### config.mk
export PLATFORM = asap7
export DESIGN_NAME = bht_update_ctrl
export DESIGN_NICKNAME = d
export VERILOG_FILES = /design/src/rtl/bpu_pkg.sv /design/src/rtl/bpu_res_fifo.sv /design/src/rtl/bht_update_ctrl.sv
export SDC_FILE = /design/constraint.sdc
export NUM_CORES = 1
export LEC_CHECK = 0
export ABC_CLOCK_PERIOD_IN_PS = 215
export BUFFER_PORTS_ARGS = -buffer_cell BUFx2_ASAP7_75t_R
export CELL_PAD_IN_SITES_DETAIL_PLACEMENT = 0
export CELL_PAD_IN_SITES_GLOBAL_PLACEMENT = 2
export CORE_MARGIN = 1.5
export CORE_UTILIZATION = 29
export CORNER = BC
export CTS_BUF_LIST = BUFx8_ASAP7_75t_R
export DETAILED_ROUTE_END_ITERATION = 8
export GPL_TIMING_DRIVEN = 0
export PLACE_DENSITY = 0.82
export SYNTH_ARGS = -nofsm -noshare
export SYNTH_HDL_FRONTEND = slang
export SYNTH_SLANG_ARGS = --single-unit
### constraint.sdc
# times in ps, capacitances in fF
create_clock -name clk -period 215 [get_ports clk]
set_clock_uncertainty 10 [all_clocks]
set_input_delay 43 -clock clk [delete_from_list [all_inputs] [get_ports clk]]
set_output_delay 43 -clock clk [all_outputs]
set_load 2 [all_outputs]
### src/rtl/bpu_pkg.sv
// Shared types, counter encodings and the saturating-counter step for the branch predictor.
package bpu_pkg;

    localparam int NUM_ENTRIES = 16;
    localparam int IDX_W       = 4;
    localparam int CNT_W       = 2;

    localparam logic [CNT_W-1:0] CNT_SNT = 2'b00;
    localparam logic [CNT_W-1:0] CNT_WNT = 2'b01;
    localparam logic [CNT_W-1:0] CNT_WT  = 2'b10;
    localparam logic [CNT_W-1:0] CNT_ST  = 2'b11;

    typedef enum logic [1:0] {
        IDLE,
        RD,
        WR
    } upd_state_t;

    typedef struct packed {
        logic [IDX_W-1:0] idx;
        logic             taken;
    } res_t;

    function automatic logic [CNT_W-1:0] sat_next(input logic [CNT_W-1:0] cnt, input logic taken);
        if (taken) begin
            return (cnt == CNT_ST) ? CNT_ST : cnt + 1'b1;
        end else begin
            return (cnt == CNT_SNT) ? CNT_SNT : cnt - 1'b1;
        end
    endfunction

endpackage

### src/rtl/bpu_res_fifo.sv
// Synchronous FIFO holding queued branch resolutions; DEPTH must be a power of two.
module bpu_res_fifo #(
    parameter int DEPTH = 4,
    parameter int W     = 5
) (
    input  logic         clk,
    input  logic         reset,
    input  logic         push,
    input  logic         pop,
    input  logic [W-1:0] wdata,
    output logic [W-1:0] rdata,
    output logic         full,
    output logic         empty
);
    localparam int PTR_W = $clog2(DEPTH);
    localparam logic [PTR_W:0] FULL_CNT = DEPTH[PTR_W:0];

    logic [W-1:0]     mem [DEPTH];
    logic [PTR_W-1:0] wr_ptr;
    logic [PTR_W-1:0] rd_ptr;
    logic [PTR_W:0]   count;
    logic             do_push;
    logic             do_pop;

    // Requests that cannot be honoured are ignored, so callers may hold push while full.
    assign do_push = push && !full;
    assign do_pop  = pop && !empty;
    assign full    = (count == FULL_CNT);
    assign empty   = (count == '0);
    assign rdata   = mem[rd_ptr];

    always_ff @(posedge clk or negedge reset) begin
        if (!reset) begin
            wr_ptr <= '0;
            rd_ptr <= '0;
            count  <= '0;
        end else begin
            if (do_push) wr_ptr <= wr_ptr + 1'b1;
            if (do_pop)  rd_ptr <= rd_ptr + 1'b1;
            if (do_push && !do_pop)      count <= count + 1'b1;
            else if (do_pop && !do_push) count <= count - 1'b1;
        end
    end

    always_ff @(posedge clk) begin
        if (do_push) mem[wr_ptr] <= wdata;
    end

endmodule

### src/rtl/bht_update_ctrl.sv
// Read/update controller for the 16-entry 2-bit BHT: registered lookups plus a queued
// read-modify-write per branch resolution. Optional counters under BPU_STATS_EN.
module bht_update_ctrl
    import bpu_pkg::*;
#(
    parameter int FIFO_DEPTH = 4
) (
    input  logic        clk,
    input  logic        reset,
    input  logic        pred_req,
    input  logic [3:0]  pred_idx,
    output logic        pred_valid,
    output logic        pred_taken,
    input  logic        res_valid,
    output logic        res_ready,
    input  logic [3:0]  res_idx,
    input  logic        res_taken,
    input  logic [31:0] cnt_in,
    output logic [1:0]  reg_inp,
    output logic [15:0] en,
    output logic        mispredict,
    output logic [15:0] stat_updates,
    output logic [15:0] stat_mispred
);
    upd_state_t       state;
    upd_state_t       state_nxt;
    res_t             head;
    res_t             cur;
    logic             full;
    logic             empty;
    logic             pop;
    logic [CNT_W-1:0] cur_cnt;
    logic [CNT_W-1:0] nxt_q;
    logic             mis_q;

    // Resolution handshake: a transfer happens on a rising edge where res_valid && res_ready;
    // res_ready depends only on queue occupancy, never on res_valid.
    assign res_ready = !full;

    bpu_res_fifo #(
        .DEPTH (FIFO_DEPTH),
        .W     ($bits(res_t))
    ) u_res_fifo (
        .clk   (clk),
        .reset (reset),
        .push  (res_valid),
        .pop   (pop),
        .wdata ({res_idx, res_taken}),
        .rdata (head),
        .full  (full),
        .empty (empty)
    );

    assign cur_cnt = cnt_in[{cur.idx, 1'b0} +: CNT_W];

    always_comb begin
        state_nxt  = state;
        pop        = 1'b0;
        en         = '0;
        reg_inp    = CNT_SNT;
        mispredict = 1'b0;
        case (state)
            IDLE: begin
                if (!empty) begin
                    pop       = 1'b1;
                    state_nxt = RD;
                end
            end
            RD: state_nxt = WR;
            WR: begin
                en[cur.idx] = 1'b1;
                reg_inp     = nxt_q;
                mispredict  = mis_q;
                state_nxt   = IDLE;
            end
            default: state_nxt = IDLE;
        endcase
    end

    always_ff @(posedge clk or negedge reset) begin
        if (!reset) begin
            state <= IDLE;
            cur   <= '0;
            nxt_q <= CNT_SNT;
            mis_q <= 1'b0;
        end else begin
            state <= state_nxt;
            if (pop) cur <= head;
            if (state == RD) begin
                nxt_q <= sat_next(cur_cnt, cur.taken);
                mis_q <= (cur_cnt[1] != cur.taken);
            end
        end
    end

    // A write landing this cycle is not yet visible on cnt_in, so forward its MSB.
    always_ff @(posedge clk or negedge reset) begin
        if (!reset) begin
            pred_valid <= 1'b0;
            pred_taken <= 1'b0;
        end else begin
            pred_valid <= pred_req;
            pred_taken <= en[pred_idx] ? reg_inp[1] : cnt_in[{pred_idx, 1'b1}];
        end
    end

`ifdef BPU_STATS_EN
    logic [15:0] upd_cnt_q;
    logic [15:0] mis_cnt_q;

    always_ff @(posedge clk or negedge reset) begin
        if (!reset) begin
            upd_cnt_q <= '0;
            mis_cnt_q <= '0;
        end else begin
            if (state == WR && upd_cnt_q != 16'hFFFF) upd_cnt_q <= upd_cnt_q + 1'b1;
            if (mispredict && mis_cnt_q != 16'hFFFF)  mis_cnt_q <= mis_cnt_q + 1'b1;
        end
    end

    assign stat_updates = upd_cnt_q;
    assign stat_mispred = mis_cnt_q;
`else
    assign stat_updates = '0;
    assign stat_mispred = '0;
`endif

endmodule
# After elaboration in Yosys (flattened, before gate mapping)
# Memories as Yosys holds them, arrays and structs flattened. A register that Yosys moved wholly into a read port is not among the register bits.
# Index checks and enable logic that the tools add are counted.
# op_classes
addsub	6
magnitude_cmp	4
eq_ne	6
shifts	1
mux	21
n_reduce_logical	14
# ops
cell	n
variable part select 32 x 6 -> 2 bit	1
two-way mux 16 bit	1
less-than comparator 4 x 5 -> 1 bit, second input constant	2
two-way mux 2 bit	5
two-way mux 1 bit	9
binary-select mux 1 bit (select 4 bit)	2
adder 2 x 1 -> 2 bit, second input constant	3
less-than comparator 5 x 6 -> 1 bit, second input constant	1
two-way mux 3 bit	2
logical AND 1 bit	5
zero test 1 bit	5
demux 1 bit (select 4 bit)	1
== test 2 bit, second input constant	2
greater-or-equal comparator 4 x 1 -> 1 bit, second input constant	1
zero test 2 bit	2
one-hot mux 2 bit (2 select lines)	1
adder 3 x 1 -> 3 bit, second input constant	1
== test 3 bit, second input constant	1
zero test 3 bit	1
subtractor 3 x 1 -> 3 bit, second input constant	1
== test 2 x 1 -> 1 bit, second input constant	1
!= test 2 bit, second input constant	1
nonzero test 2 bit	1
subtractor 2 x 1 -> 2 bit, second input constant	1
!= test 1 bit	1
# totals
regBits	14
mem_bits_rw	20
inputBits	45
output_inout_bits	54
elab_cells	61
mem_count	1
# mem_list
memory	depth	word_bits	rd	rd_ports_with_merged_regs	wr	line_no	text
u_res_fifo.mem	4	5	1	1	1	bpu_res_fifo.sv:18	logic [W-1:0] mem [DEPTH];

# Logic depth before layout (Yosys ltp)
# Gate-level depths: netlist of run 1.
# depth
word_depth	8
depth_mapped	8
mapped_depth_nobuf	7

# By module
# A second synthesis of run 1 with hierarchy kept.
# unflattened
hier_cells	366
hier_area_um2	41.684
# modules_own_cells
module	instances	cells_per_inst	area_per_inst_um2	seq_area_each_um2
bht_update_ctrl	1	211	21.520	4.549
bpu_res_fifo	1	155	20.164	8.486

# Worst setup path after synthesis of run 1
# No wires, ideal clock.
# synth_timing
path_type	register -> register
from	register, netlist name cur[2]
to	register mis_q
arrival_ps	191.7
t_required_ps	190.3
setup_slack_ps	-1.4
stages_incl_launch_ff	8
path_buffers	0
synth_period_minus_slack_ps	216.4
path_cell_list	DFFASRHQNx1 > INVx2 > OA211x2 > OA21x2 > AO21x1 > OR3x2 > XOR2x2 > AO21x2
# synth_between
elab_chain_cells	2
# synth_lines
item	line_no	text
variable part select 32 x 6 -> 2 bit	bht_update_ctrl.sv:54	assign cur_cnt = cnt_in[{cur.idx, 1'b0} +: CNT_W];
!= test 1 bit	bht_update_ctrl.sv:91	mis_q <= (cur_cnt[1] != cur.taken);
to (signal assigned)	bht_update_ctrl.sv:91	
to (decl)	bht_update_ctrl.sv:34	logic mis_q;
# No other way between the ends.
# A chain may end at the register's enable or synchronous reset.

# Final worst setup path of run 1
# layout_timing
from	register, netlist name cur[1]
to	register mis_q
# layout_between
elab_chain_cells	2
# layout_lines
item	line_no
variable part select 32 x 6 -> 2 bit	bht_update_ctrl.sv:54
!= test 1 bit	bht_update_ctrl.sv:91
# No other way between the ends.

==> flow_summary.json, run 1 <==
{
  "synth.top_cell.area_share_pct": 18.33,
  "p_leak_uw": 0.03088,
  "drc": 0,
  "synth-seq-area-share_pct": 33.17,
  "finalWirelength_um": 944,
  "end_kind": "register",
  "hold_slack_ps": 2.062,
  "vias": 3202,
  "firstDrtPassIters": 3,
  "hold_viol": 0,
  "r2r-end": "mis_q",
  "cts_num_sinks": 39,
  "drt_iter0_markers": 54,
  "slew_headroom_pct": 78.99,
  "grt_pass1_vias": 3019,
  "grt_max_degree": 20,
  "area_growth_pct": 33.73,
  "crit_path_start_kind": "register",
  "finalNetCount": 516,
  "rsz0062_at_grt": "true",
  "io_buffer_count": 64,
  "final_core_util_pct": 39.91,
  "ys_async_sr_fraction_pct": 48.72,
  "routed_via_density": 5.759,
  "worst_slack_ps": -12.01,
  "syn_area_sq_um": 39.29,
  "io_pins": 99,
  "slew_viol_final": 0,
  "pwr_density_cell_mw_per_mm2": 41360,
  "synth.distinct_cells": 33,
  "max_freq_mhz": 4405,
  "grt_usage_pct": 5.377,
  "antenna_left": 0,
  "die_area_sq_um": 214.3,
  "cp_max_fo": 5,
  "post-dp-hpwl_um": 748.6,
  "cts_buffer_depth": 2,
  "cts_buffers": 5,
  "rrSetupSlack_ps": -12,
  "synth_warnings": 1,
  "gp_congestion": 0.5385,
  "wl_per_cell_um": 1.698,
  "outcome": "finished, violations left",
  "worstSetupPathType": "reg -> reg",
  "yosys-top-cells-area": "DFFASRHQNx1 (18%), DFFHQNx1 (15%), BUFx2 (8.2%), NAND2x1 (7.1%), AO21x1 (6.7%)",
  "worstSkewPairLatency_ps": 37,
  "core_area_sq_um": 131.7,
  "grt_overflow": 0,
  "dieWidth_um": 14.64,
  "worstMarginPinSlew_ps": 67.22,
  "cts_root_buf": "BUFx8",
  "clk_pin_slew_ps": 12,
  "crit_arrival_ps": 240,
  "die_h_um": 14.64,
  "worst_ep_required_time_ps": 228,
  "n_antenna_cell": 0,
  "reg2reg_from": "cur[1]",
  "num-fill-cells": 719,
  "start_util_pct": 29.84,
  "finalPower_uw": 2173,
  "ir_worst_vdd_uv": 7799,
  "yosys.area.top_type": "DFFASRHQNx1",
  "avgSynthCellArea_sq_um": 0.1184,
  "drive_gt1_share_pct": 45.55,
  "cts_tree": "built",
  "maxCapViolations": 0,
  "num_rows": 42,
  "violations": "negative setup slack",
  "ys_dominant_reg_cell": "DFFHQNx1",
  "min_period_ps": 227.0,
  "reg2reg_depth": 9,
  "fin_crit_sh_pct": 105.6,
  "setup_viol": 18,
  "syn_inst": 332,
  "dpl.cell_count": 529,
  "grt_pass1_wl_mm": 1.479,
  "post_layout_nonfiller_instances": 556,
  "holdCritPathClass": "in -> async",
  "h-tree-depth": 2,
  "ys_ff_latch": 39
}
final cells by class:
type / instances / area [sq um] / share of cell area (%)
buffer: 50 / 4.141 / 7.880
clock buffer: 6 / 1.050 / 1.998
clock inverter: 2 / 0.1895 / 0.3607
inverter: 37 / 1.764 / 3.357
multi-input combinational: 204 / 21.23 / 40.40
sequential: 39 / 13.03 / 24.81
tap: 84 / 2.449 / 4.661
tie: 51 / 2.231 / 4.245
timing repair buffer: 83 / 6.459 / 12.29
worst max-delay path by stage:
stage                     slack (ps)  endpoint   start  depth (start not counted)
after floorplan                 0.03     mis_q  cur[2]                          7
final                            -12     mis_q  cur[1]                          9
after detailed placement         -13     mis_q  cur[2]                          7
after global routing             -18     mis_q  cur[1]                          9
after global placement           -13     mis_q  cur[2]                          7
after CTS                        -15     mis_q  cur[1]                          9
metal layers:
| layer | wire [um] | GRT usage, % |
|---|---|---|
| M2 | 380 | 12.22 |
| M6 | 0 | 0 |
| M5 | 75 | 2.345 |
| M4 | 74 | 1.908 |
| M3 | 414 | 9.917 |
| M7 | 0 | 0 |
worst max-delay path, cell delays in order (launching register included):
cell         delay [ps]
DFFASRHQNx1          49
BUFx6f               20
BUFx6f               13
AND2x2               13
AO21x1               11
AO221x1              19
AOI21x1               7
OR3x2                29
XOR2x2               25
AO21x2               14
repair_timing:
| action | CTS | global route |
|---|---|---|
| cloned | 2 | 0 |
| pin swaps | 6 | 3 |
| setup buffers | 11 | 5 |
| setup endpoints to repair | 19 | 25 |
| hold buffers | 1 | 0 |
| endpoints found under the hold margin | 1 | 0 |
| resized for setup | 29 | 3 |
registers in the layout, indices dropped and copies added, names as in the netlist:
name,flops
nxt_q,2
cur,5
u_res_fifo.count,3
u_res_fifo.mem,20
pred_taken,1
pred_valid,1
u_res_fifo.rd_ptr,2
state,2
u_res_fifo.wr_ptr,2
mis_q,1
power by group:
group / total [uW] / internal, uW / switching (uW) / leakage [uW]
registers: 614 / 508 / 106 / 0.00531
logic: 1320 / 711 / 609 / 0.0245
clock network: 239 / 133 / 106 / 0.00106
total: 2170 / 1350 / 821 / 0.0309
through the flow:
stage	cell area, sq um	worst slack, ps	setup TNS (ps)
final	52.55	-12.01	-128.4
after global placement	48.55	-13.20	-21.70
after CTS	52.05	-14.73	-142.0
after detailed placement	48.55	-12.95	-22.40
after floorplan	41.44	0.02996	0
after global routing	52.55	-18.04	-251.8
cells in the final DEF, fill, tap and decap left out, drive strengths merged:
cell type	instances
AND2	17
AND3	13
AND4	9
AND5	3
AO21	31
AO221	5
AOI21	8
AOI211	2
AOI221	1
BUF	139
DFFASRHQN	19
DFFHQN	20
INV	39
MAJ	2
NAND2	32
NOR2	25
NOR3	1
OA21	11
OA211	20
OAI21	1
OR2	3
OR3	9
TIEHI	19
TIELO	32
XNOR2	5
XOR2	6
cells by family after synthesis:
group / Yosys count / share of synthesized area, %
AOI/OAI and AO/OA: 79 / 21.67
xor gates and xnor gates: 11 / 4.490
adders and majority gates: 2 / 0.6679
buffers and inverters: 87 / 13.91
DFF: 39 / 33.17
other: 2 / 0.2226
and+or+nand+nor: 112 / 25.86
cells in the mapped netlist (all sizes together), types with 2 or more instances:
master	count
AND2	17
AND3	13
AND4	9
AND5	3
AO21	31
AO221	5
AOI21	8
AOI211	2
BUF	50
DFFASRHQN	19
DFFHQN	20
INV	37
MAJ	2
NAND2	32
NOR2	25
OA21	11
OA211	20
OR2	3
OR3	9
XNOR2	5
XOR2	6
(Power assumes the default switching activity.)
==> run 2: changes to the inputs <==
--- a/config.mk
+++ b/config.mk
@@ -5,17 +5,18 @@
 export SDC_FILE = /design/constraint.sdc
 export NUM_CORES = 1
 export LEC_CHECK = 0
+export ABC_AREA = 1
 export ABC_CLOCK_PERIOD_IN_PS = 215
 export BUFFER_PORTS_ARGS = -buffer_cell BUFx2_ASAP7_75t_R
 export CELL_PAD_IN_SITES_DETAIL_PLACEMENT = 0
 export CELL_PAD_IN_SITES_GLOBAL_PLACEMENT = 2
 export CORE_MARGIN = 1.5
-export CORE_UTILIZATION = 29
+export CORE_UTILIZATION = 30
 export CORNER = BC
 export CTS_BUF_LIST = BUFx8_ASAP7_75t_R
 export DETAILED_ROUTE_END_ITERATION = 8
 export GPL_TIMING_DRIVEN = 0
-export PLACE_DENSITY = 0.82
+export PLACE_DENSITY = 0.83
 export SYNTH_ARGS = -nofsm -noshare
 export SYNTH_HDL_FRONTEND = slang
 export SYNTH_SLANG_ARGS = --single-unit
==> flow_summary.json, run 2 <==
{
  "outcome": "finished, violations left",
  "violations": "negative setup slack",
  "cts_buffers": 5,
  "worstMarginPinSlew_ps": 65.24,
  "reg.largest.list": "u_res_fifo.mem (20), cur (5), u_res_fifo.count (3)",
  "path_buf_inv": 1,
  "syn_area_sq_um": 45.45,
  "die_h_um": 15.31,
  "fin_crit_sh_pct": 106.3,
  "drc": 0,
  "post-dp-hpwl_um": 875.3,
  "num_rows": 45,
  "grt_pass1_vias": 3433,
  "hold_slack_ps": 2.659,
  "worstSetupPathType": "reg -> out",
  "cts_tree": "built",
  "ys_ff_latch": 39,
  "start_util_pct": 30.51,
  "crit_slowest_cell": "DFFASRHQNx1",
  "dieWidth_um": 15.31,
  "vias": 3612,
  "rrSetupSlack_ps": -12,
  "ir_worst_vdd_uv": 6270,
  "finalNetCount": 602,
  "worst_slack_ps": -13.52,
  "final_area_sq_um": 62.46,
  "grt_max_degree": 20,
  "synth.top_cell.area_share_pct": 15.85,
  "yosys.area.top_type": "DFFASRHQNx1",
  "drt_iter0_markers": 23,
  "grt_overflow": 0,
  "synth_most_common_cell": "NOR2x1",
  "synth.distinct_cells": 30,
  "area_growth_pct": 37.44,
  "min_period_ps": 228.5,
  "synth_warnings": 1,
  "n_antenna_cell": 0,
  "h-tree-depth": 2,
  "synth_common_cells": "NOR2x1 (49), AO21x1 (44), NAND2x1 (42), INVx1 (39), BUFx2 (37)",
  "holdCritPathClass": "in -> async",
  "p_leak_uw": 0.03756,
  "grt_pass1_wl_mm": 1.619,
  "worst_ep_required_time_ps": 162,
  "grt_usage_pct": 5.434,
  "syn_inst": 390,
  "slew_viol_final": 0,
  "slew_headroom_pct": 79.61,
  "avgSynthCellArea_sq_um": 0.1165,
  "io_pins": 99,
  "clk_pin_slew_ps": 13,
  "cts_root_buf": "BUFx8",
  "firstDrtPassIters": 4,
  "ys_async_sr_fraction_pct": 48.72,
  "crit_arrival_ps": 176,
  "regMostFlops": "u_res_fifo.mem",
  "wl_per_cell_um": 1.657,
  "mostFrequentLayoutCells": "BUFx2 (85), BUFx3 (47), AO21x1 (44), NOR2x1 (43), NAND2x1 (35)",
  "yosys-top-cells-area": "DFFASRHQNx1 (16%), DFFHQNx1 (13%), NOR2x1 (9.4%), AO21x1 (8.5%), NAND2x1 (8.1%)",
  "ys_dominant_reg_cell": "DFFHQNx1",
  "layout_commonest_cell": "BUFx2",
  "rsz0062_at_grt": "true",
  "crit_family": "simple AND/OR/NAND/NOR gates",
  "core_area_sq_um": 148.9,
  "cp_max_fo": 4,
  "crit_path_max_incr_delay_ps": 54,
  "antenna_left": 0,
  "cts_num_sinks": 39,
  "finalWirelength_mm": 1.074,
  "io_buffer_count": 64,
  "synth-seq-area-share_pct": 28.68,
  "r2r-end": "pred_taken",
  "reg2reg_depth": 13,
  "drive_gt1_share_pct": 42.83,
  "end_kind": "output pin",
  "maxCapViolations": 0,
  "die_area_sq_um": 234.3,
  "max_freq_mhz": 4376,
  "crit_path_start_kind": "register",
  "setup_viol": 23,
  "gp_congestion": 0.5310,
  "cts_buffer_depth": 2,
  "path_cells": "NOR2x2 > NAND2x2 > NOR2x1 > BUFx3",
  "placed_cell_area_sq_um": 54.94,
  "worstSkewPairLatency_ps": 38,
  "num-fill-cells": 837,
  "routed_via_density": 5.574,
  "reg2reg_from": "cur[1]",
  "pwr_density_cell_mw_per_mm2": 36720,
  "hold_viol": 0,
  "largest_reg_flops": 20
}
[run 2: cell types whose count changed after synthesis, sizes merged, moves of 12 or more]
cell   delta
AO21     +13
AOI21    +12
NAND2    +16
NOR2     +36
OA211    -20
OAI21    +18
[run 2: worst max path at each step]
stage | end | slack [ps] | cells past startpoint | startpoint
after floorplan | pred_taken | -6 | 11 | state[0]
after global placement | pred_taken | -20 | 12 | state[0]
after detailed placement | pred_taken | -21 | 12 | state[0]
after CTS | en[11] | -16 | 6 | state[0]
after global routing | pred_taken | -21 | 13 | cur[1]
final | en[6] | -14 | 4 | state[1]
[run 2: final cells by class]
type                       count  area (sq um)  share of cell area, %
multi-input combinational    260         27.31                  43.72
sequential                    39         13.03                  20.87
timing repair buffer         110         9.725                  15.57
buffer                        44         3.878                  6.209
tap                           90         2.624                  4.202
inverter                      46         2.304                  3.688
tie                           51         2.231                  3.571
clock buffer                   5        0.8748                  1.401
clock inverter                 3        0.4811                 0.7703
[run 2: worst reg2reg max path, stage by stage (launching register included)]
cell         delay [ps]
DFFASRHQNx1          48
BUFx6f               20
NOR2x2               13
NAND2x2              12
BUFx6f               17
NOR2x2                7
BUFx3                13
NAND2x1               6
AO21x1               17
NAND2x1              14
INVx1                10
NOR2x1                9
OAI21x1              10
NAND2x2               8
[run 2: routing by layer]
layer	global-route usage, %	wire (um)
M4	1.465	69
M5	2.192	80
M2	11.41	399
M6	0	0
M3	11.28	524
M7	0	0
[run 2: kinds of logic after synthesis]
family | after synthesis | share of synthesized area [%]
compound gates | 108 | 25.18
buf+inv | 90 | 13.03
xor+xnor | 7 | 2.470
simple gates | 144 | 30.45
other cells | 2 | 0.1925
flops | 39 | 28.68
[run 2: power breakdown]
| part | internal [uW] | switching, uW | leakage (uW) |
|---|---|---|---|
| clock | 115 | 110 | 0.000969 |
| combinational | 713 | 754 | 0.0313 |
| sequential | 497 | 105 | 0.00525 |
[run 2: repair_timing]
action / CTS / global route
pin swaps: 25 / 20
cloned: 0 / 1
gates resized for setup: 48 / 8
hold buffers: 1 / 0
endpoints found under the setup margin: 26 / 36
setup buffers: 36 / 9
hold endpoints to repair: 1 / 0
[run 2: per-stage QoR]
| step | total power [uW] | instances | worst slack [ps] | utilization (%) | TNS [ps] |
|---|---|---|---|---|---|
| floorplan | 1654 | 439 | -5.901 | - | -5.901 |
| global placement | 1795 | 593 | -20.01 | 36.89 | -91.03 |
| detailed placement | 1803 | 593 | -20.84 | 36.89 | -100.1 |
| CTS | 2260 | 638 | -15.94 | 41.09 | -212.3 |
| global route | 2383 | 648 | -21.18 | 41.94 | -325.2 |
| finish | 2294 | 648 | -13.52 | 41.94 | -163.2 |
==> run 3: changes to the inputs <==
--- a/config.mk
+++ b/config.mk
@@ -5,18 +5,19 @@
 export SDC_FILE = /design/constraint.sdc
 export NUM_CORES = 1
 export LEC_CHECK = 0
-export ABC_AREA = 1
 export ABC_CLOCK_PERIOD_IN_PS = 215
 export BUFFER_PORTS_ARGS = -buffer_cell BUFx2_ASAP7_75t_R
+export CAP_MARGIN = 20
 export CELL_PAD_IN_SITES_DETAIL_PLACEMENT = 0
 export CELL_PAD_IN_SITES_GLOBAL_PLACEMENT = 2
 export CORE_MARGIN = 1.5
-export CORE_UTILIZATION = 30
+export CORE_UTILIZATION = 29
 export CORNER = BC
 export CTS_BUF_LIST = BUFx8_ASAP7_75t_R
 export DETAILED_ROUTE_END_ITERATION = 8
 export GPL_TIMING_DRIVEN = 0
-export PLACE_DENSITY = 0.83
+export PLACE_DENSITY = 0.82
+export RECOVER_POWER = 100
 export SYNTH_ARGS = -nofsm -noshare
 export SYNTH_HDL_FRONTEND = slang
 export SYNTH_SLANG_ARGS = --single-unit
==> flow_summary.json, run 3 (synthesis results as in run 1) <==
{
  "holdCritPathClass": "in -> async",
  "crit_family": "compound AO/OA/AOI/OAI gates",
  "worst_slack_ps": -12.14,
  "num_rows": 42,
  "area_growth_pct": 33.43,
  "drive_gt1_share_pct": 45.55,
  "n_antenna_cell": 0,
  "worstMarginPinSlew_ps": 67.20,
  "p_int_uw": 1346,
  "drt_iter0_markers": 51,
  "cts_buffer_depth": 2,
  "cp_max_fo": 5,
  "ir_worst_vdd_uv": 7780,
  "die_h_um": 14.64,
  "max_freq_mhz": 4403,
  "largest_reg_flops": 20,
  "core_area_sq_um": 131.7,
  "die_area_sq_um": 214.3,
  "cts_buffers": 5,
  "final_core_util_pct": 39.82,
  "crit_top_cell": "BUFx6f",
  "grt_pass1_wl_mm": 1.479,
  "num-fill-cells": 721,
  "dieWidth_um": 14.64,
  "crit_arrival_ps": 240,
  "outcome": "finished, violations left",
  "p_leak_uw": 0.03070,
  "gp_congestion": 0.5385,
  "path_cells": "BUFx6f > BUFx6f > AND2x2 > AO21x1 > AO221x1 > AOI21x1 > OR3x2 > XOR2x2 > AO21x2",
  "p_seq_share_pct": 28.3,
  "path_buf_inv": 2,
  "pwr-share-comb_pct": 60.6,
  "finalNetCount": 516,
  "grt_pass1_vias": 3019,
  "post-dp-hpwl_um": 748.6,
  "post_layout_nonfiller_instances": 556,
  "power_switching_uw": 819.0,
  "setup_viol": 20,
  "io_pins": 99,
  "hold_viol": 0,
  "rsz0062_at_grt": "true",
  "crit_path_start_kind": "register",
  "io_buffer_count": 64,
  "setup_tns_ps": -136.2,
  "worst_ep_required_time_ps": 228,
  "violations": "negative setup slack",
  "clkPwrFrac_pct": 11.1,
  "cts_root_buf": "BUFx8",
  "finalWirelength_um": 941,
  "worstSetupPathType": "reg -> reg",
  "worstSkewPairLatency_ps": 37,
  "crit_path_max_incr_delay_ps": 49,
  "routed_via_density": 5.766,
  "regMostFlops": "u_res_fifo.mem",
  "hold_slack_ps": 2.064,
  "dpl.cell_count": 529,
  "reg.largest.list": "u_res_fifo.mem (20), cur (5), u_res_fifo.count (3)",
  "maxCapViolations": 0,
  "grt_usage_pct": 5.377,
  "layout_commonest_cell": "BUFx2",
  "crit_slowest_cell": "DFFASRHQNx1",
  "slew_viol_final": 0,
  "clk_pin_slew_ps": 12,
  "drc": 0,
  "cts_tree": "built",
  "dp_slack_ps": -12.95,
  "end_kind": "register",
  "cts_num_sinks": 39,
  "fin_crit_sh_pct": 105.6,
  "grt_max_degree": 20,
  "switching_share_pct": 37.84,
  "firstDrtPassIters": 3,
  "wl_per_cell_um": 1.692,
  "pwr_density_cell_mw_per_mm2": 41290,
  "vias": 3206,
  "grt_overflow": 0,
  "slew_headroom_pct": 79.00,
  "start_util_pct": 29.84,
  "antenna_left": 0,
  "min_period_ps": 227.1,
  "mostFrequentLayoutCells": "BUFx2 (103), INVx1 (32), NAND2x1 (32), TIELOx1 (32), AO21x1 (30)",
  "h-tree-depth": 2
}
## run 3: cell types whose count changed in the layout (fill, tap and decap cells not counted), sizes merged, moves of 12 or more
| cell | delta |
|---|---|
| AO21 | -13 |
| AOI21 | -12 |
| OA211 | +20 |
| NOR2 | -37 |
| NAND2 | -16 |
| OAI21 | -18 |
| BUF | -20 |
## run 3: final timing paths
kind / from / slack [ps] / cells after the start / end
min in group clk: pred_req / 7 / 2 / pred_valid
max in group asynchronous: reset / 177 / 1 / cur[1]
worst min-delay path: reset / 2 / 1 / pred_valid
worst max register to register: cur[1] / -12 / 9 / mis_q
worst min register to register: u_res_fifo.mem[3][3] / 35 / 2 / u_res_fifo.mem[3][3]
worst max-delay path: cur[1] / -12 / 9 / mis_q
## run 3: power by group through the flow
stage	combinational, uW	clock [uW]	sequential, uW
4_1_cts	1290	243	616
5_1_grt	1380	253	622
2_1_floorplan	1030	0	618
6_report	1310	239	613
3_5_place_dp	1160	0	629
3_3_place_gp	1160	0	629
## run 3: metal layers
layer | wire length [um] | GRT usage, % | vias to the layer above
M7 | 0 | 0 | -
M6 | 0 | 0 | 0
M5 | 75 | 2.345 | 0
M4 | 74 | 1.908 | 67
M3 | 412 | 9.917 | 184
M2 | 379 | 12.22 | 1657
M1 | - | - | 1298
## run 3: what timing repair did
item	in CTS	in global routing
setup endpoints to repair	19	25
hold buffers	1	0
gates resized for setup	29	3
setup buffers	11	5
cloned	2	0
endpoints found under the hold margin	1	0
pin swaps	6	3
## run 3: layout make-up
type | count | area [sq um] | share of cell area (%)
Buffer | 50 | 4.097 | 7.814
Sequential cell | 39 | 13.03 | 24.86
Clock inverter | 2 | 0.1895 | 0.3615
Multi-Input combinational cell | 204 | 21.17 | 40.38
Timing Repair Buffer | 83 | 6.444 | 12.29
Tap cell | 84 | 2.449 | 4.672
Inverter | 37 | 1.764 | 3.365
Tie cell | 51 | 2.231 | 4.255
Clock buffer | 6 | 1.050 | 2.002
## run 3: stage by stage
stage / instance area (sq um) / power [uW]
final: 52.43 / 2165
after global routing: 52.43 / 2253
after CTS: 52.05 / 2151
after detailed placement: 48.55 / 1792
after global placement: 48.55 / 1786
after floorplan: 41.44 / 1645
